Note: the PDK is modified. The flow below ran on IHP SG13G2 with a modified .lib file, in which the cells' delays, pin capacitances and power were randomly rescaled. The results are therefore not those of the original IHP SG13G2. The other PDK files (.lef, .gds, wire RC) are unchanged.

$ cat config.mk
export PLATFORM = ihp-sg13g2
export DESIGN_NAME = program_loader
export DESIGN_NICKNAME = d
export VERILOG_FILES = /design/src/rtl/cpu_pkg.sv /design/src/rtl/program_loader_edge_sync.sv /design/src/rtl/program_loader.sv
export SDC_FILE = /design/constraint.sdc
export NUM_CORES = 1
export LEC_CHECK = 0
export BUFFER_PORTS_ARGS = -buffer_cell sg13g2_buf_2
export CAP_MARGIN = 20
export CORE_MARGIN = 20
export CORE_UTILIZATION = 30
export DETAILED_ROUTE_END_ITERATION = 16
export LIB_FILES = /design/modified/sg13g2_stdcell_typ_1p20V_25C.lib
export SETUP_SLACK_MARGIN = 0.1
export SYNTH_ARGS = -nofsm -noshare
export SYNTH_HDL_FRONTEND = slang
export SYNTH_SLANG_ARGS = --single-unit
$ cat constraint.sdc
create_clock -name clk -period 1.7 [get_ports clk]
set_input_delay 0.17 -clock clk [delete_from_list [all_inputs] [get_ports clk]]
set_output_delay 0.17 -clock clk [all_outputs]
set_load 0.005 [all_outputs]
$ cat src/rtl/cpu_pkg.sv
// Shared CPU constants and the program loader state encoding.
// LOADER_CHECKSUM_EN adds the CHECK state for the trailing check byte.
package cpu_pkg;

    localparam int RAM_BYTES  = 16;
    localparam int RAM_ADDR_W = 4;

    typedef enum logic [2:0] {
        LD_IDLE     = 3'd0,
        LD_ARMED    = 3'd1,
        LD_WRITE    = 3'd2,
        LD_WAIT_LOW = 3'd3,
        LD_FINISH   = 3'd4
`ifdef LOADER_CHECKSUM_EN
        ,
        LD_CHECK    = 3'd5
`endif
    } loader_state_t;

endpackage

$ cat src/rtl/program_loader_edge_sync.sv
// Two-flop synchroniser for an asynchronous pad input,
// plus a rising-edge detect on the synchronised level.
module edge_sync (
    input  logic clk,
    input  logic rst,
    input  logic din,
    output logic level,
    output logic rise
);

    logic s1;
    logic s2;
    logic s3;

    // Synchroniser chain and edge-detect history flop.
    always_ff @(posedge clk) begin
        if (rst) begin
            s1 <= 1'b0;
            s2 <= 1'b0;
            s3 <= 1'b0;
        end else begin
            s1 <= din;
            s2 <= s1;
            s3 <= s2;
        end
    end

    assign level = s2;
    assign rise  = s2 & ~s3;

endmodule

$ cat src/rtl/program_loader.sv
// Feeds strobed program bytes into the CPU program RAM and holds the CPU meanwhile.
// LOADER_CHECKSUM_EN adds a trailing check byte and the csum_err output.
module program_loader #(
    parameter int RAM_BYTES = cpu_pkg::RAM_BYTES,
    parameter int ADDR_W    = cpu_pkg::RAM_ADDR_W
) (
    input  logic              clk,
    input  logic              rst,
    input  logic              load_req,
    input  logic              load_end,
    input  logic              wr_strobe,
    input  logic [7:0]        data_in,
    output logic [ADDR_W-1:0] ram_addr,
    output logic [7:0]        ram_data,
    output logic              ram_we,
    output logic              cpu_hold,
    output logic              busy,
    output logic              done,
    output logic [ADDR_W:0]   byte_count
`ifdef LOADER_CHECKSUM_EN
    ,
    output logic              csum_err
`endif
);

    import cpu_pkg::*;

    localparam logic [ADDR_W:0] LAST_CNT = (ADDR_W + 1)'(RAM_BYTES - 1);

    loader_state_t state;

    logic stb_lvl;
    logic stb_rise;
    logic req_lvl;
    logic req_rise;
    logic end_lvl;
    logic end_rise;
    logic unused_sync;

    edge_sync u_stb_sync (
        .clk   (clk),
        .rst   (rst),
        .din   (wr_strobe),
        .level (stb_lvl),
        .rise  (stb_rise)
    );

    edge_sync u_req_sync (
        .clk   (clk),
        .rst   (rst),
        .din   (load_req),
        .level (req_lvl),
        .rise  (req_rise)
    );

    edge_sync u_end_sync (
        .clk   (clk),
        .rst   (rst),
        .din   (load_end),
        .level (end_lvl),
        .rise  (end_rise)
    );

    // Session start is edge-triggered, early end is level-triggered.
    assign unused_sync = req_lvl ^ end_rise;

`ifdef LOADER_CHECKSUM_EN
    logic [7:0] csum;
    logic [7:0] csum_next;

    assign csum_next = csum + data_in;
`endif

    // Load session sequencer with registered RAM and CPU-control outputs.
    always_ff @(posedge clk) begin
        if (rst) begin
            state      <= LD_IDLE;
            ram_addr   <= '0;
            ram_data   <= 8'h00;
            ram_we     <= 1'b0;
            cpu_hold   <= 1'b0;
            busy       <= 1'b0;
            done       <= 1'b0;
            byte_count <= '0;
`ifdef LOADER_CHECKSUM_EN
            csum       <= 8'h00;
            csum_err   <= 1'b0;
`endif
        end else begin
            ram_we <= 1'b0;
            unique case (state)
                LD_IDLE: begin
                    if (req_rise) begin
                        state      <= LD_ARMED;
                        ram_addr   <= '0;
                        byte_count <= '0;
                        done       <= 1'b0;
`ifdef LOADER_CHECKSUM_EN
                        csum       <= 8'h00;
`endif
                    end
                end
                LD_ARMED: begin
                    busy     <= 1'b1;
                    cpu_hold <= 1'b1;
                    if (end_lvl) begin
                        state    <= LD_FINISH;
`ifdef LOADER_CHECKSUM_EN
                        csum_err <= 1'b1;
`endif
                    end else if (stb_rise) begin
                        ram_data <= data_in;
                        ram_we   <= 1'b1;
                        state    <= LD_WRITE;
                    end
                end
                LD_WRITE: begin
                    byte_count <= byte_count + 1'b1;
`ifdef LOADER_CHECKSUM_EN
                    csum       <= csum + ram_data;
`endif
                    if (byte_count == LAST_CNT) begin
`ifdef LOADER_CHECKSUM_EN
                        state <= LD_CHECK;
`else
                        state <= LD_FINISH;
`endif
                    end else begin
                        ram_addr <= ram_addr + 1'b1;
                        state    <= LD_WAIT_LOW;
                    end
                end
                LD_WAIT_LOW: begin
                    if (!stb_lvl) begin
                        state <= LD_ARMED;
                    end
                end
`ifdef LOADER_CHECKSUM_EN
                LD_CHECK: begin
                    if (end_lvl) begin
                        csum_err <= 1'b1;
                        state    <= LD_FINISH;
                    end else if (stb_rise) begin
                        csum_err <= (csum_next != 8'h00);
                        state    <= LD_FINISH;
                    end
                end
`endif
                LD_FINISH: begin
                    done     <= 1'b1;
                    busy     <= 1'b0;
`ifdef LOADER_CHECKSUM_EN
                    cpu_hold <= csum_err;
`else
                    cpu_hold <= 1'b0;
`endif
                    state    <= LD_IDLE;
                end
                default: begin
                    state <= LD_IDLE;
                end
            endcase
        end
    end

endmodule

$ cat ihp-sg13g2_excerpts/config.mk
# Excerpt of ihp-sg13g2/config.mk
# The design's config.mk overrides what is set with ?=.
export DONT_USE_CELLS += \
sg13g2_lgcp_1 \
sg13g2_sighold \
sg13g2_slgcp_1 \
sg13g2_dfrbp_2
export CORE_MARGIN ?= 17.5
export PLACE_DENSITY ?= 0.65
export MIN_ROUTING_LAYER    ?= Metal2
export MAX_ROUTING_LAYER    ?= Metal5
$ cat ihp-sg13g2_excerpts/tech.lef
# Excerpt of ihp-sg13g2/lef/sg13g2_tech.lef
LAYER Metal1
  TYPE ROUTING ;
  DIRECTION HORIZONTAL ;
  PITCH 0.42 ;
  WIDTH 0.16 ;
END Metal1
LAYER Metal2
  TYPE ROUTING ;
  DIRECTION VERTICAL ;
  PITCH 0.48 ;
  WIDTH 0.20 ;
END Metal2
LAYER Metal3
  TYPE ROUTING ;
  DIRECTION HORIZONTAL ;
  PITCH 0.42 ;
  WIDTH 0.20 ;
END Metal3
LAYER Metal4
  TYPE ROUTING ;
  DIRECTION VERTICAL ;
  PITCH 0.48 ;
  WIDTH 0.20 ;
END Metal4
LAYER Metal5
  TYPE ROUTING ;
  DIRECTION HORIZONTAL ;
  PITCH 0.42 ;
  WIDTH 0.20 ;
END Metal5
# Excerpt of ihp-sg13g2/lef/sg13g2_stdcell.lef
SITE CoreSite
  CLASS CORE ;
  SIZE 0.48 BY 3.78 ;
END CoreSite
$ cat ihp-sg13g2_excerpts/setRC.tcl
# Excerpt of ihp-sg13g2/setRC.tcl
# Resistance in kohm and capacitance in pF, per um of wire. Final timing uses extracted values instead.
set_layer_rc -layer Metal2 -resistance 2.53519E-03 -capacitance 1.69121E-04
set_layer_rc -layer Metal3 -resistance 1.54329E-03 -capacitance 1.82832E-04
set_layer_rc -layer Metal4 -resistance 6.31424E-04 -capacitance 1.66454E-04
set_layer_rc -layer Metal5 -resistance 6.84051E-04 -capacitance 8.57431E-05
set_wire_rc -signal -resistance 2.07259E-03 -capacitance 1.73072E-04
set_wire_rc -clock -resistance 2.48603E-03 -capacitance 1.44812E-04
$ cat ihp-sg13g2_excerpts/modified/cells.lib
/* Modified .lib (not the original IHP SG13G2 values) */
/* An excerpt, not the whole library; the values are the modified ones that the flow read. Cells:
   for some kinds of gate, the type with the most instances after synthesis of the first run. It
   also covers part of the worst setup path after synthesis of the first run. Some of that path's
   arcs have their delay table, with only the index points near the path's slews and loads. The
   other tables are samples, cut to their first index points. Other cells, attributes and tables are
   omitted. */
/* /design/modified/sg13g2_stdcell_typ_1p20V_25C.lib (modified) */
library (sg13g2_stdcell_typ_1p20V_25C) {
  delay_model : table_lookup;
  capacitive_load_unit (1,pf);
  leakage_power_unit : "1pW";
  time_unit : "1ns";
  voltage_unit : "1V";
  input_threshold_pct_fall : 50;
  input_threshold_pct_rise : 50;
  nom_voltage : 1.2;
  output_threshold_pct_fall : 50;
  output_threshold_pct_rise : 50;
  slew_lower_threshold_pct_fall : 20;
  slew_lower_threshold_pct_rise : 20;
  slew_upper_threshold_pct_fall : 80;
  slew_upper_threshold_pct_rise : 80;
  power_lut_template (POWER_7x7ds1) {
    variable_1 : input_transition_time;
    variable_2 : total_output_net_capacitance;
  }
  lu_table_template (TIMING_DELAY_7x7ds1) {
    variable_1 : input_net_transition;
    variable_2 : total_output_net_capacitance;
  }
  power_lut_template (passive_POWER_7x1ds1) {
    variable_1 : input_transition_time;
  }
  cell (sg13g2_a21oi_1) {
    area : 9.072;
    cell_leakage_power : 87.0025;
    pin (Y) {
      direction : "output";
      function : "!((A1*A2)+B1)";
      timing () {
        related_pin : "A2";
        timing_sense : negative_unate;
        timing_type : combinational;
        cell_rise (TIMING_DELAY_7x7ds1) {
          index_1 ("0.0186, 0.0966, 0.174");
          index_2 ("0.001, 0.0234, 0.039");
          values ( \
            "0.0373629, 0.126787, 0.188223", \
            "0.0565247, 0.149353, 0.210885", \
            "0.0680925, 0.168284, 0.230408" \
          );
        }
      }
      internal_power () {
        related_pin : "B1";
        rise_power (POWER_7x7ds1) {
          index_1 ("0.0186, 0.0966, 0.174");
          index_2 ("0.001, 0.0234");
          values ( \
            "0.0024914, 0.00298849", \
            "0.00242536, 0.00271201", \
            "0.00259645, 0.00262697" \
          );
        }
      }
    }
    pin (A1) {
      direction : "input";
      capacitance : 0.00232072;
    }
    pin (A2) {
      direction : "input";
      capacitance : 0.00234811;
    }
    pin (B1) {
      direction : "input";
      capacitance : 0.00221628;
    }
  }
  cell (sg13g2_and2_1) {
    area : 9.072;
    cell_leakage_power : 63.3006;
    pin (X) {
      direction : "output";
      function : "(A*B)";
      timing () {
        related_pin : "A";
        timing_sense : positive_unate;
        timing_type : combinational;
        cell_rise (TIMING_DELAY_7x7ds1) {
          index_1 ("0.0186, 0.0966, 0.174");
          index_2 ("0.001, 0.0234");
          values ( \
            "0.0808829, 0.1648", \
            "0.120154, 0.205259", \
            "0.145925, 0.232038" \
          );
        }
      }
    }
    pin (A) {
      direction : "input";
      capacitance : 0.00213575;
    }
    pin (B) {
      direction : "input";
      capacitance : 0.00213034;
    }
  }
  cell (sg13g2_buf_1) {
    area : 7.2576;
    cell_leakage_power : 43.0236;
    pin (X) {
      direction : "output";
      function : "A";
    }
    pin (A) {
      direction : "input";
      capacitance : 0.00210495;
    }
  }
  cell (sg13g2_buf_8) {
    area : 23.5872;
    pin (X) {
      direction : "output";
      function : "A";
      timing () {
        related_pin : "A";
        timing_sense : positive_unate;
        timing_type : combinational;
        cell_fall (TIMING_DELAY_7x7ds1) {
          index_1 ("0.0186, 0.0966");
          index_2 ("0.001, 0.1872");
          values ( \
            "0.0724969, 0.147872", \
            "0.115228, 0.191994" \
          );
        }
      }
    }
    pin (A) {
      direction : "input";
      capacitance : 0.00796618;
    }
  }
  cell (sg13g2_dfrbpq_1) {
    area : 48.9888;
    cell_leakage_power : 275.679;
    pin (Q) {
      direction : "output";
      function : "IQ";
      timing () {
        related_pin : "CLK";
        timing_sense : non_unate;
        timing_type : rising_edge;
        cell_fall (TIMING_DELAY_7x7ds1) {
          index_1 ("0.0186, 0.0966");
          index_2 ("0.001, 0.0234");
          values ( \
            "0.166628, 0.225847", \
            "0.207246, 0.266601" \
          );
        }
      }
    }
    pin (CLK) {
      direction : "input";
      capacitance : 0.00246502;
      internal_power () {
        rise_power (passive_POWER_7x1ds1) {
          index_1 ("0.0186, 0.0966");
          values ( \
            "0.0150236, 0.0144983" \
          );
        }
      }
    }
    pin (D) {
      direction : "input";
      capacitance : 0.00126346;
    }
    pin (RESET_B) {
      direction : "input";
      capacitance : 0.00452713;
    }
    ff (IQ,IQN) {
      clear : "RESET_B'";
      clocked_on : "CLK";
      next_state : "D";
    }
  }
  cell (sg13g2_inv_1) {
    area : 5.4432;
    cell_leakage_power : 40.9521;
    pin (Y) {
      direction : "output";
      function : "!(A)";
      timing () {
        related_pin : "A";
        timing_sense : negative_unate;
        timing_type : combinational;
        cell_rise (TIMING_DELAY_7x7ds1) {
          index_1 ("0.0186, 0.0966");
          index_2 ("0.001, 0.0234");
          values ( \
            "0.0158348, 0.0653706", \
            "0.0306717, 0.0980818" \
          );
        }
      }
    }
    pin (A) {
      direction : "input";
      capacitance : 0.00235131;
    }
  }
  cell (sg13g2_mux2_1) {
    area : 18.144;
    cell_leakage_power : 206.925;
    pin (X) {
      direction : "output";
      function : "(!S*A0)+(S*A1)";
      timing () {
        related_pin : "A0";
        timing_sense : positive_unate;
        timing_type : combinational;
        cell_rise (TIMING_DELAY_7x7ds1) {
          index_1 ("0.0186, 0.0966, 0.174");
          index_2 ("0.001, 0.0234");
          values ( \
            "0.0917597, 0.173782", \
            "0.133007, 0.215416", \
            "0.161076, 0.244522" \
          );
        }
      }
    }
    pin (A0) {
      direction : "input";
      capacitance : 0.00191858;
    }
    pin (A1) {
      direction : "input";
      capacitance : 0.00199038;
    }
    pin (S) {
      direction : "input";
      capacitance : 0.00348471;
    }
  }
  cell (sg13g2_nand2_1) {
    area : 7.2576;
    cell_leakage_power : 58.4968;
    pin (Y) {
      direction : "output";
      function : "!(A*B)";
      internal_power () {
        related_pin : "B";
        rise_power (POWER_7x7ds1) {
          index_1 ("0.0186, 0.0966, 0.174");
          index_2 ("0.001, 0.0234, 0.039");
          values ( \
            "0.00216751, 0.00233145, 0.00230402", \
            "0.001998, 0.00218019, 0.00218596", \
            "0.00212727, 0.00211166, 0.0021529" \
          );
        }
      }
    }
    pin (A) {
      direction : "input";
      capacitance : 0.0026262;
    }
    pin (B) {
      direction : "input";
      capacitance : 0.00271009;
    }
  }
  cell (sg13g2_nand2_2) {
    area : 10.8864;
    pin (Y) {
      direction : "output";
      function : "!(A*B)";
      timing () {
        related_pin : "B";
        timing_sense : negative_unate;
        timing_type : combinational;
        cell_fall (TIMING_DELAY_7x7ds1) {
          index_1 ("0.0186, 0.0966, 0.174");
          index_2 ("0.001, 0.0468");
          values ( \
            "0.039577, 0.157158", \
            "0.0676795, 0.200781", \
            "0.083457, 0.23801" \
          );
        }
      }
    }
    pin (A) {
      direction : "input";
      capacitance : 0.00508837;
    }
    pin (B) {
      direction : "input";
      capacitance : 0.00519895;
    }
  }
  cell (sg13g2_nor2_2) {
    area : 10.8864;
    pin (Y) {
      direction : "output";
      function : "!(A+B)";
      timing () {
        related_pin : "B";
        timing_sense : negative_unate;
        timing_type : combinational;
        cell_rise (TIMING_DELAY_7x7ds1) {
          index_1 ("0.0186, 0.0966, 0.174");
          index_2 ("0.001, 0.0234");
          values ( \
            "0.0391367, 0.12514", \
            "0.064997, 0.167885", \
            "0.078304, 0.203632" \
          );
        }
      }
    }
    pin (A) {
      direction : "input";
      capacitance : 0.00522299;
    }
    pin (B) {
      direction : "input";
      capacitance : 0.00504389;
    }
  }
  cell (sg13g2_nor2b_1) {
    area : 9.072;
    cell_leakage_power : 62.5238;
    pin (Y) {
      direction : "output";
      function : "!(A+!B_N)";
    }
    pin (A) {
      direction : "input";
      capacitance : 0.00263113;
    }
    pin (B_N) {
      direction : "input";
      capacitance : 0.00203934;
    }
  }
  cell (sg13g2_o21ai_1) {
    area : 9.072;
    cell_leakage_power : 54.4552;
    pin (Y) {
      direction : "output";
      function : "!((A1+A2)*B1)";
      timing () {
        related_pin : "A1";
        timing_sense : negative_unate;
        timing_type : combinational;
        cell_rise (TIMING_DELAY_7x7ds1) {
          index_1 ("0.0186, 0.0966");
          index_2 ("0.001, 0.0234, 0.039");
          values ( \
            "0.051468, 0.172193, 0.254858", \
            "0.0734182, 0.197145, 0.280027" \
          );
        }
      }
    }
    pin (A1) {
      direction : "input";
      capacitance : 0.00296696;
    }
    pin (A2) {
      direction : "input";
      capacitance : 0.00293973;
    }
    pin (B1) {
      direction : "input";
      capacitance : 0.00282447;
    }
  }
  cell (sg13g2_or3_2) {
    area : 14.5152;
    cell_leakage_power : 120.973;
    pin (X) {
      direction : "output";
      function : "(A+B+C)";
    }
    pin (A) {
      direction : "input";
      capacitance : 0.00188755;
    }
    pin (B) {
      direction : "input";
      capacitance : 0.00184072;
    }
    pin (C) {
      direction : "input";
      capacitance : 0.0017496;
    }
  }
  cell (sg13g2_or4_1) {
    area : 14.5152;
    pin (X) {
      direction : "output";
      function : "(A+B+C+D)";
      timing () {
        related_pin : "B";
        timing_sense : positive_unate;
        timing_type : combinational;
        cell_fall (TIMING_DELAY_7x7ds1) {
          index_1 ("0.0186, 0.0966");
          index_2 ("0.001, 0.0234");
          values ( \
            "0.237536, 0.351418", \
            "0.272285, 0.386373" \
          );
        }
      }
    }
    pin (A) {
      direction : "input";
      capacitance : 0.00188913;
    }
    pin (B) {
      direction : "input";
      capacitance : 0.00182292;
    }
    pin (C) {
      direction : "input";
      capacitance : 0.001799;
    }
    pin (D) {
      direction : "input";
      capacitance : 0.00173907;
    }
  }
  cell (sg13g2_tiehi) {
    area : 7.2576;
    cell_leakage_power : 34.259;
    pin (L_HI) {
      direction : "output";
      function : "1";
    }
  }
  cell (sg13g2_xor2_1) {
    area : 14.5152;
    cell_leakage_power : 118.283;
    pin (X) {
      direction : "output";
      function : "(A^B)";
      timing () {
        related_pin : "A";
        timing_sense : non_unate;
        timing_type : combinational;
        cell_rise (TIMING_DELAY_7x7ds1) {
          index_1 ("0.0186, 0.0966");
          index_2 ("0.001, 0.0234, 0.039");
          values ( \
            "0.0645988, 0.209734, 0.309136", \
            "0.0960736, 0.246144, 0.34587" \
          );
        }
      }
    }
    pin (A) {
      direction : "input";
      capacitance : 0.00436641;
    }
    pin (B) {
      direction : "input";
      capacitance : 0.00390306;
    }
  }
}
Results with the modified .lib:
Use of the excerpt's cells after synthesis of the first run

Cells by type:

| cell type        | count | area (um^2) |
|---|---|---|
| dfrbpq_1         | 31    | 1518.7 |
| nand2_1          | 17    | 123.4 |
| a21oi_1          | 15    | 136.1 |
| nor2b_1          | 13    | 117.9 |
| o21ai_1          | 7     | 63.5 |
| buf_1            | 5     | 36.3 |
| inv_1            | 5     | 27.2 |
| and2_1           | 3     | 27.2 |
| mux2_1           | 2     | 36.3 |
| or3_2            | 2     | 29.0 |
| or4_1            | 2     | 29.0 |
| xor2_1           | 2     | 29.0 |
| buf_8            | 1     | 23.6 |
| nand2_2          | 1     | 10.9 |
| nor2_2           | 1     | 10.9 |
| tiehi            | 1     | 7.3 |
| other types (17) | 41    | 408.2 |
| all cells        | 149   | 2634.4 |

Slew, load and delay along the worst setup path after synthesis of the first run

Ideal clock, no wire load.

Path type: reg-to-reg
Clock arrival at the launching flip-flop: 0.0000 ns

Arc by arc:

| cell type | timing arc | edge in and out | input slew (ns) | fanout | load (pF) | arc delay (ns) |
|---|---|---|---|---|---|---|
| dfrbpq_1  | CLK to Q   | rise to fall    | 0.0000          | 1      | 0.0078    | 0.1750 |
| buf_8     | A to X     | fall to fall    | 0.0368          | 9      | 0.0234    | 0.0916 |
| nor2_2    | B to Y     | fall to rise    | 0.0287          | 7      | 0.0224    | 0.1269 |
| nand2_2   | B to Y     | rise to fall    | 0.1411          | 6      | 0.0147    | 0.1204 |
| or4_1     | B to X     | fall to fall    | 0.0800          | 1      | 0.0023    | 0.2716 |
| a21oi_1   | A2 to Y    | fall to rise    | 0.0524          | 1      | 0.0012    | 0.0467 |

Data arrival time: 0.8321 ns
Required time: 1.5699 ns
Slack: 0.7378 ns

Results with the modified .lib:
==> results of run 1 <==
-- worst max-delay path, cell delays in order (launching register included) --
cell      delay (ns)
dfrbpq_1        0.21
buf_1           0.15
nor2b_2         0.23
and3_1          0.30
nand2_1         0.10
a21oi_1         0.06
-- cells in the mapped netlist --
| cell type | n | area [µm²] |
|---|---|---|
| and2_1 | 3 | 27.2 |
| or2_1 | 1 | 9.07 |
| a22oi_1 | 2 | 21.7 |
| nor3_1 | 2 | 18.1 |
| nor2b_1 | 13 | 118 |
| nand3_1 | 6 | 54.4 |
| or3_2 | 2 | 29.0 |
| a21o_1 | 3 | 38.1 |
| nand2b_1 | 5 | 45.4 |
| dfrbpq_1 | 31 | 1520 |
| or4_1 | 2 | 29.0 |
| buf_8 | 1 | 23.6 |
| o21ai_1 | 7 | 63.5 |
| nand4_1 | 2 | 21.8 |
| inv_1 | 5 | 27.2 |
| mux2_1 | 2 | 36.3 |
| a21oi_1 | 15 | 136 |
| nand2_2 | 1 | 10.9 |
| buf_2 | 2 | 18.1 |
| nand2_1 | 17 | 123 |
| tiehi | 1 | 7.26 |
| nor2b_2 | 1 | 12.7 |
| nor2_2 | 1 | 10.9 |
| a221oi_1 | 2 | 29.0 |
| and3_1 | 1 | 12.7 |
| or3_1 | 1 | 12.7 |
| nor2_1 | 9 | 65.3 |
| buf_1 | 5 | 36.3 |
| or2_2 | 1 | 10.9 |
| nand3b_1 | 1 | 12.7 |
| nor4_1 | 1 | 10.9 |
| xor2_1 | 2 | 29.0 |
| and4_1 | 1 | 14.5 |
-- state kept, by name (all words and copies together), names as in the netlist --
register and flops:
busy 1, byte_count 5, done 1, ram_addr 4, ram_data 8, ram_we 1
state 3, u_end_sync.level 1, u_end_sync.s1 1, u_req_sync.level 1, u_req_sync.s1 1, u_req_sync.s3 1
u_stb_sync.level 1, u_stb_sync.s1 1, u_stb_sync.s3 1
-- cells in the final DEF (no fill, tap or decap), types with 2 or more instances in the layout --
master / netlist / final
buf_2: 2 / 34
dfrbpq_1: 31 / 31
tiehi: 1 / 31
nand2_1: 17 / 17
a21oi_1: 15 / 15
nor2b_1: 13 / 13
nor2_1: 9 / 9
buf_4: 0 / 9
o21ai_1: 7 / 7
buf_1: 5 / 7
nand3_1: 6 / 6
nand2b_1: 5 / 5
inv_1: 5 / 5
and2_1: 3 / 3
a21o_1: 3 / 3
or3_2: 2 / 2
xor2_1: 2 / 2
nor3_1: 2 / 2
a221oi_1: 2 / 2
a22oi_1: 2 / 2
or4_1: 2 / 2
nand4_1: 2 / 2
mux2_1: 2 / 2
-- metal layers --
metal	GRT usage	vias up	part of all wire
Metal5	0	-	0
Metal1	-	645	-
Metal2	0.105	448	0.59
Metal3	0.0531	4	0.40
Metal4	0	0	0.0048
-- logic make-up after synthesis --
family | count (synthesis) | synth area share
simple gates | 71 | 0.247
flops | 31 | 0.576
compound gates | 29 | 0.109
buf+inv | 13 | 0.0399
xor+xnor | 2 | 0.0110
mux | 2 | 0.0138
other cells | 1 | 0.00275
-- power by group --
group          total (mW)  switching, mW  internal [mW]
combinational      0.0564         0.0265         0.0299
sequential           1.36        0.00355           1.36
clock               0.391          0.155          0.236
-- worst max path at each step --
stage                     slack [ns]  startpoint     endpoint
after floorplan                 0.74    state[0]  ram_addr[2]
after global placement          0.53    state[0]  ram_data[4]
after detailed placement        0.52    state[0]  ram_data[5]
after CTS                       0.49    state[0]  ram_data[5]
after global routing            0.38    state[0]  ram_data[5]
final                           0.53    state[0]  ram_data[5]
-- cell type report --
class                           instances  area, µm²  share of cell area
Sequential cell                        31       1520               0.465
Multi-Input combinational cell        104       1000               0.307
Timing Repair Buffer                   40        350               0.107
Tie cell                               31        225              0.0689
Clock buffer                           10        140              0.0428
Inverter                                5       27.2             0.00834
==> results.md, run 1 <==
- Mapped Area: 2630 µm²
- IO Pins: 34
- Worst reg2reg path depth: 5
- Share of cells above drive strength 1: 0.222
- Global-route wire length before repair: 7180 µm
- DR DRC count: 0
- Num Clock Sinks: 31
- WL final: 4410 µm
- DRT antenna net count: 0
- Number of DRC markers in iteration 0: 58
- Num rows: 24
- #FFs+latches synth: 31
- Number of global-route vias before repair: 1156
- Routed len/inst: 20.0 µm
- Reg-to-reg critical path endpoint: ram_data[5]
- Final period utilization: 0.690
- Synth cell types: 33
- Hold slack final: 0.0804 ns
- Placed insts: 211
- CTS tree: done
- Tmin final: 1.17 ns
- Final worst slack: 0.527 ns
- Core area: 8450 µm²
- Fin Setup TNS: 0 ns
- Worst EP arrival: 1.30 ns
- Fin Clk Skew: 0.00455 ns
- I/O Buffers: 33
- Leak Pwr: 195 nW
- Final Hold Fails: 0
- Max-fanout violation count: 0
- Placer Congestion: 0.487
- Drt via density: 4.96
- WL Metal3: 1770 µm
- Root buf cell: buf_4
- Worst R2R Setup Slack: 0.53 ns
- Startpoint Class: register
- Fmax: 853 MHz
- Max cap viols: 0
- Pre-CTS WS: 0.515 ns
- Status: finished, final reports clean
- Final #Nets: 235
- Hold Path Cell Cnt: 3
- Worst Setup End Kind: register
- Clock Latency Late Sink: 0.26 ns
- Slew headroom: 0.930
- Final Util: 0.386
- Slew Viols, Final: 0
- All-Layer GR Usage: 0.0378
- Pwr Density: 554 nW/µm²
- Metal2 wire length: 2620 µm
- CTS Buffer Depth: 2
- Width of the die: 134 µm
- Number of H-tree levels: 3
- Hold endpoint: ram_data[3]
- Die Y: 134 µm
- VDD IR max: 0.00318 V
- Min-delay worst type: in -> reg
- Ys Warns: 1
- Hpwl dp: 3440 µm
- Cell Area, Placed: 3120 µm²
- Hold Startpoint: data_in[3]
- Hold_buf cts: 0
- Register area share after synthesis: 0.576
- Die area: 17900 µm²
- CTS Buf Count: 9
- Total global routing overflow: 0
- Tap cells: 0
- Initial DRT Pass Iterations: 4
- Reg clk slew, reported paths: 0.04 ns
- Post-cts gate resize count: 0
- Final std cells w/o fill: 221
- Final setup viols: 0
- Slew of the pin with the lowest slew margin: 0.176 ns
- Metal4 WL: 21 µm
- Pin count of the biggest net entering global routing: 9
- Setup Buffers After CTS: 0
- R2r startpoint: state[0]
- Post-Synthesis Cells: 149
- Crit-path max FO: 8
- Number of fill cells: 551
- Total Power: 1.81 mW
- Syn Area/Cell: 17.7 µm²
- P&R area growth vs syn: 23.9%
- Via Count: 1097
- Crit Path Class: reg -> reg
- ANT cells: 0
- Starting Density: 0.312
- Initial antenna violation count: 0
- RSZ-0062 raised after global routing: no
- Worst Path Required: 1.82 ns
- Final Cell Area: 3260 µm²
No activity file was read; power rests on OpenSTA's default activity.
==> run 2, diff against run 1 <==
clock period = 1.2 ns   (was 1.7 ns; I/O delays follow)
Results with the modified .lib:
==> results.md, run 2 (synthesis results as in run 1) <==
- Status: finished, final reports clean (unchanged)
- Min-delay worst type: in -> reg (unchanged)
- Final std cells w/o fill: 227 (was 221)
- Biggest register: ram_data (unchanged)
- CP cell instances: buf_1 > nand2_2 > or4_1 > a21oi_1 (was buf_1 > nor2b_2 > and3_1 > nand2_1 > a21oi_1)
- CTS tree: done (unchanged)
- Worst reg2reg path depth: 4 (was 5)
- Cell Area, Placed: 3130 µm² (was 3120 µm²)
- Total Power: 2.57 mW (was 1.81 mW)
- WL final: 4460 µm (was 4410 µm)
- Commonest non-fill, non-tap cells in the layout: buf_2, tiehi, dfrbpq_1, nand2_1, a21oi_1 (was buf_2, dfrbpq_1, tiehi, nand2_1, a21oi_1)
- R2r startpoint: state[1] (was state[0])
- Worst EP arrival: 1.16 ns (was 1.30 ns)
- Share of cells above drive strength 1: 0.242 (was 0.222)
- Final Util: 0.393 (was 0.386)
- Number of global-route vias before repair: 1146 (was 1156)
- Die Y: 134 µm (unchanged)
- Initial DRT Pass Iterations: 4 (unchanged)
- VDD IR max: 0.00775 V (was 0.00318 V)
- I/O Buffers: 33 (unchanged)
- WL Metal3: 1820 µm (was 1770 µm)
- Num rows: 24 (unchanged)
- Top delay family on crit path: simple AND/OR/NAND/NOR gates (unchanged)
- Max cap viols: 0 (unchanged)
- Fmax: 969 MHz (was 853 MHz)
- Largest registers: ram_data (8), byte_count (5), ram_addr (4) (unchanged)
- Routed len/inst: 19.7 µm (was 20.0 µm)
- CTS Buffer Depth: 2 (unchanged)
- Max-fanout violation count: 0 (unchanged)
- CP max stage delay: 0.29 ns (was 0.30 ns)
- Pin count of the biggest net entering global routing: 9 (unchanged)
- Width of the die: 134 µm (unchanged)
- Hpwl dp: 3360 µm (was 3440 µm)
- Register area: 1520 µm² (about the same)
- Root buf cell: buf_4 (unchanged)
- All-Layer GR Usage: 0.0370 (was 0.0378)
- Worst R2R Setup Slack: 0.17 ns (was 0.53 ns)
- Largest register FFs: 8 (unchanged)
- Number of H-tree levels: 3 (unchanged)
- Initial antenna violation count: 0 (unchanged)
- Hold Path Cell Cnt: 3 (unchanged)
- Metal4 WL: 41 µm (was 21 µm)
- Crit-path max FO: 7 (was 8)
- Final worst slack: 0.168 ns (was 0.527 ns)
- Tmin final: 1.03 ns (was 1.17 ns)
- Critical path's slowest cell: or4_1 (was and3_1)
- Slew of the pin with the lowest slew margin: 0.195 ns (was 0.176 ns)
- Pre-CTS WS: 0.103 ns (was 0.515 ns)
- Number of DRC markers in iteration 0: 64 (was 58)
- Placer Congestion: 0.481 (was 0.487)
- Tap cells: 0 (unchanged)
- Final #Nets: 241 (was 235)
- RSZ-0062 raised after global routing: yes (was no)
- Final period utilization: 0.860 (was 0.690)
- Multi-input combinational cell area: 1010 µm² (was 1000 µm²)
- Via Count: 1165 (was 1097)
- Final Cell Area: 3320 µm² (was 3260 µm²)
- DRT antenna net count: 0 (unchanged)
- Drt via density: 5.13 (was 4.96)
- Total global routing overflow: 0 (unchanged)
- Startpoint Class: register (unchanged)
- Crit Path Class: reg -> reg (unchanged)
- Clock Latency Late Sink: 0.25 ns (was 0.26 ns)
- Fin Clk Skew: 0.00267 ns (was 0.00455 ns)
- Leak Pwr: 192 nW (was 195 nW)
- CTS Buf Count: 9 (unchanged)
- Die area: 17900 µm² (unchanged)
- Worst Path Required: 1.33 ns (was 1.82 ns)
- Hold endpoint: ram_data[0] (was ram_data[3])
- IO Pins: 34 (unchanged)
- Hold_buf cts: 0 (unchanged)
- DR DRC count: 0 (unchanged)
- Hold slack final: 0.0307 ns (was 0.0804 ns)
- Metal2 wire length: 2600 µm (was 2620 µm)
- Final Hold Fails: 0 (unchanged)
- Worst Setup End Kind: register (unchanged)
- Number of fill cells: 555 (was 551)
- Global-route wire length before repair: 6950 µm (was 7180 µm)
- Reg clk slew, reported paths: 0.04 ns (about the same)
- Fin Setup TNS: 0 ns (unchanged)
- Reg-to-reg critical path endpoint: ram_addr[3] (was ram_data[5])
- Final setup viols: 0 (unchanged)
- Starting Density: 0.312 (unchanged)
- Num Clock Sinks: 31 (unchanged)
- Core area: 8450 µm² (unchanged)
- Worst path bufs/invs: 1 (unchanged)
- Hold Startpoint: data_in[0] (was data_in[3])
- Slew headroom: 0.922 (was 0.930)
- Placed insts: 212 (was 211)
- Pwr Density: 774 nW/µm² (was 554 nW/µm²)
- Most common cell after layout, fill and taps aside: buf_2 (unchanged)
- P&R area growth vs syn: 25.9% (was 23.9%)
- Slew Viols, Final: 0 (unchanged)
- ANT cells: 0 (unchanged)
-- run 2: worst max path at each step --
| stage | depth (start not counted) | end | from |
|---|---|---|---|
| floorplan | 5 | ram_addr[2] | state[0] |
| global placement | 4 | ram_addr[2] | state[2] |
| detailed placement | 4 | ram_addr[2] | state[2] |
| CTS | 4 | ram_addr[0] | byte_count[0] |
| global route | 4 | ram_addr[0] | byte_count[0] |
| finish | 4 | ram_addr[3] | state[1] |
-- run 2: worst min-delay path: cells and delay by family --
kind | cells | cell delay (ns)
AO/OA/AOI/OAI | 1 | 0.03
buffers and inverters | 1 | 0.06
AND/OR/NAND/NOR | 1 | 0.04
-- run 2: metal layers --
layer,part of all wire,GRT usage,vias to the layer above
Metal2,0.58,0.101,495
Metal5,0,0,-
Metal3,0.41,0.0529,12
Metal4,0.0092,0,0
Metal1,-,-,658
-- run 2: repair_timing --
action / CTS / global route
setup endpoints to repair: 2 / 14
pin swaps: 1 / 2
gates resized for setup: 0 / 5
setup buffers: 3 / 2
-- run 2: final cells by class --
cell class,count,area share
clock buffers,10,0.0421
inverters,5,0.00821
multi-input cells,104,0.303
flip-flops and latches,31,0.458
tie cells,31,0.0678
repair buffers,46,0.120
-- run 2: report_power, final --
group          internal, mW  switching (mW)
clock                 0.334           0.220
sequential             1.92         0.00585
combinational        0.0459          0.0384
==> run 3, diff against run 2 <==
CAP_MARGIN = 5   (was 20)
MAX_ROUTING_LAYER = Metal4   (was not set)
clock period = 0.99 ns   (was 1.2 ns; I/O delays follow)
Results with the modified .lib:
==> results.md, run 3 (synthesis results as in run 1) <==
- Leak Pwr: 180 nW (was 192 nW)
- Share of cells above drive strength 1: 0.306 (was 0.242)
- Tap cells: 0 (unchanged)
- RSZ-0062 raised after global routing: yes (unchanged)
- Clock Latency Late Sink: 0.24 ns (was 0.25 ns)
- DR DRC count: 0 (unchanged)
- CTS Buf Count: 9 (unchanged)
- DRT antenna net count: 0 (unchanged)
- Pwr Density: 854 nW/µm² (was 774 nW/µm²)
- Hold Startpoint: data_in[2] (was data_in[0])
- Core area: 8450 µm² (unchanged)
- VDD IR max: 0.00728 V (was 0.00775 V)
- Drt via density: 4.84 (was 5.13)
- Final Cell Area: 3680 µm² (was 3320 µm²)
- Crit-path max FO: 5 (was 7)
- ANT cells: 0 (unchanged)
- Final period utilization: 0.972 (was 0.860)
- Gr busiest metal: Metal2 (unchanged)
- CTS Buffer Depth: 2 (unchanged)
- R2r startpoint: state[0] (was state[1])
- Status: finished, final reports clean (unchanged)
- Max-fanout violation count: 0 (unchanged)
- IO Pins: 34 (unchanged)
- WL Metal3: 1940 µm (was 1820 µm)
- I/O Buffers: 33 (unchanged)
- Number of global-route vias before repair: 1238 (was 1146)
- Routed len/inst: 18.8 µm (was 19.7 µm)
- Reg clk slew, reported paths: 0.04 ns (about the same)
- Number of DRC markers in iteration 0: 75 (was 64)
- Grt Metal2 use: 0.102 (was 0.101)
- Largest register FFs: 8 (unchanged)
- Final std cells w/o fill: 255 (was 227)
- Largest registers: ram_data (8), byte_count (5), ram_addr (4) (unchanged)
- Biggest register: ram_data (unchanged)
- Final Hold Fails: 0 (unchanged)
- Die Y: 134 µm (unchanged)
- WL final: 4790 µm (was 4460 µm)
- Min-delay worst type: in -> reg (unchanged)
- Fmax: 1040 MHz (was 969 MHz)
- Worst Setup End Kind: register (unchanged)
- CTS tree: done (unchanged)
- Worst setup startpoint: state[0] (was state[1])
- Worst Path Required: 1.11 ns (was 1.33 ns)
- Fin Clk Skew: 0.00339 ns (was 0.00267 ns)
- Worst EP arrival: 1.09 ns (was 1.16 ns)
- Initial DRT Pass Iterations: 6 (was 4)
- Number of H-tree levels: 3 (unchanged)
- Final setup viols: 0 (unchanged)
- Cell Area, Placed: 3240 µm² (was 3130 µm²)
- Pre-CTS WS: -0.0395 ns (was 0.103 ns)
- Width of the die: 134 µm (unchanged)
- Slew Viols, Final: 0 (unchanged)
- Slew of the pin with the lowest slew margin: 0.204 ns (was 0.195 ns)
- Crit Path Class: reg -> reg (unchanged)
- Final worst slack: 0.0273 ns (was 0.168 ns)
- Slew headroom: 0.919 (was 0.922)
- Total global routing overflow: 0 (unchanged)
- Die area: 17900 µm² (unchanged)
- All-Layer GR Usage: 0.0519 (was 0.0370)
- Hold slack final: 0.0263 ns (was 0.0307 ns)
- Final #Nets: 269 (was 241)
- Critical path's slowest cell: or3_2 (was or4_1)
- Startpoint Class: register (unchanged)
- Max cap viols: 0 (unchanged)
- Commonest non-fill, non-tap cells in the layout: buf_2, tiehi, buf_1, dfrbpq_1, nor2b_1 (was buf_2, tiehi, dfrbpq_1, nand2_1, a21oi_1)
- Most common cell after layout, fill and taps aside: buf_2 (unchanged)
- Routing usage on Metal4: 0 (unchanged)
- P&R area growth vs syn: 39.6% (was 25.9%)
- Metal4 WL: 126 µm (was 41 µm)
- CP max stage delay: 0.25 ns (was 0.29 ns)
- Root buf cell: buf_4 (unchanged)
- CP cell instances: buf_1 > or3_2 > nor2b_1 > or3_1 > nor2_1 (was buf_1 > nand2_2 > or4_1 > a21oi_1)
- Metal3 GRT Util: 0.0535 (was 0.0529)
- Global-route wire length before repair: 7240 µm (was 6950 µm)
- Pin count of the biggest net entering global routing: 9 (unchanged)
- Placed insts: 224 (was 212)
- Metal2 wire length: 2720 µm (was 2600 µm)
- Num Clock Sinks: 31 (unchanged)
- Final Util: 0.435 (was 0.393)
- Via Count: 1234 (was 1165)
- Tmin final: 0.963 ns (was 1.03 ns)
- Initial antenna violation count: 0 (unchanged)
- Placer Congestion: 0.591 (was 0.481)
- Hpwl dp: 3510 µm (was 3360 µm)
- Total Power: 3.14 mW (was 2.57 mW)
- Num rows: 24 (unchanged)
- Starting Density: 0.312 (unchanged)
- Fin Setup TNS: 0 ns (unchanged)
==> run 3: cell types whose count changed in the layout (fill, tap and decap cells not counted), moves of 5 or more <==
cell,before,now
nand2_2,1,9
a21oi_2,0,5
dlygate4sd3_1,0,5
nand2_1,17,9
a21oi_1,15,10
buf_1,10,30
==> run 3: repair_timing <==
item                                    CTS  global route
hold buffers                              0             5
endpoints found under the setup margin   21            21
setup buffers                             8             8
endpoints found under the hold margin     0             5
resized for setup                        18             7
pin swaps                                17            12
==> run 3: path summary, 6_finish.rpt <==
kind / endpoint / cells after the start / slack (ns)
max: state[2] / 5 / 0.03
min: ram_data[2] / 3 / 0.03
max reg2reg: state[2] / 5 / 0.03
min reg2reg: u_req_sync.level / 1 / 0.29
==> run 3: power breakdown <==
part	internal (mW)	switching [mW]
clock network	0.406	0.263
logic	0.0755	0.0559
registers	2.33	0.00650
==> run 3: worst max-delay path: cells and delay by family, from the launching register on <==
| family | cells | cell delay (ns) |
|---|---|---|
| flops | 1 | 0.22 |
| buf+inv | 1 | 0.09 |
| simple gates | 4 | 0.53 |
==> run 3: final cells by class <==
class	count	area [µm²]
multi-input cells	104	1090
clock buffers	10	140
flip-flops and latches	31	1530
repair buffers	74	673
fillers	544	4770
tie cells	31	225
inverters	5	27.2
==> run 3: routing by layer <==
metal	part of all wire	vias to the layer above
Metal2	0.57	506
Metal4	0.026	0
Metal3	0.40	17
Metal5	0	-
Metal1	-	711
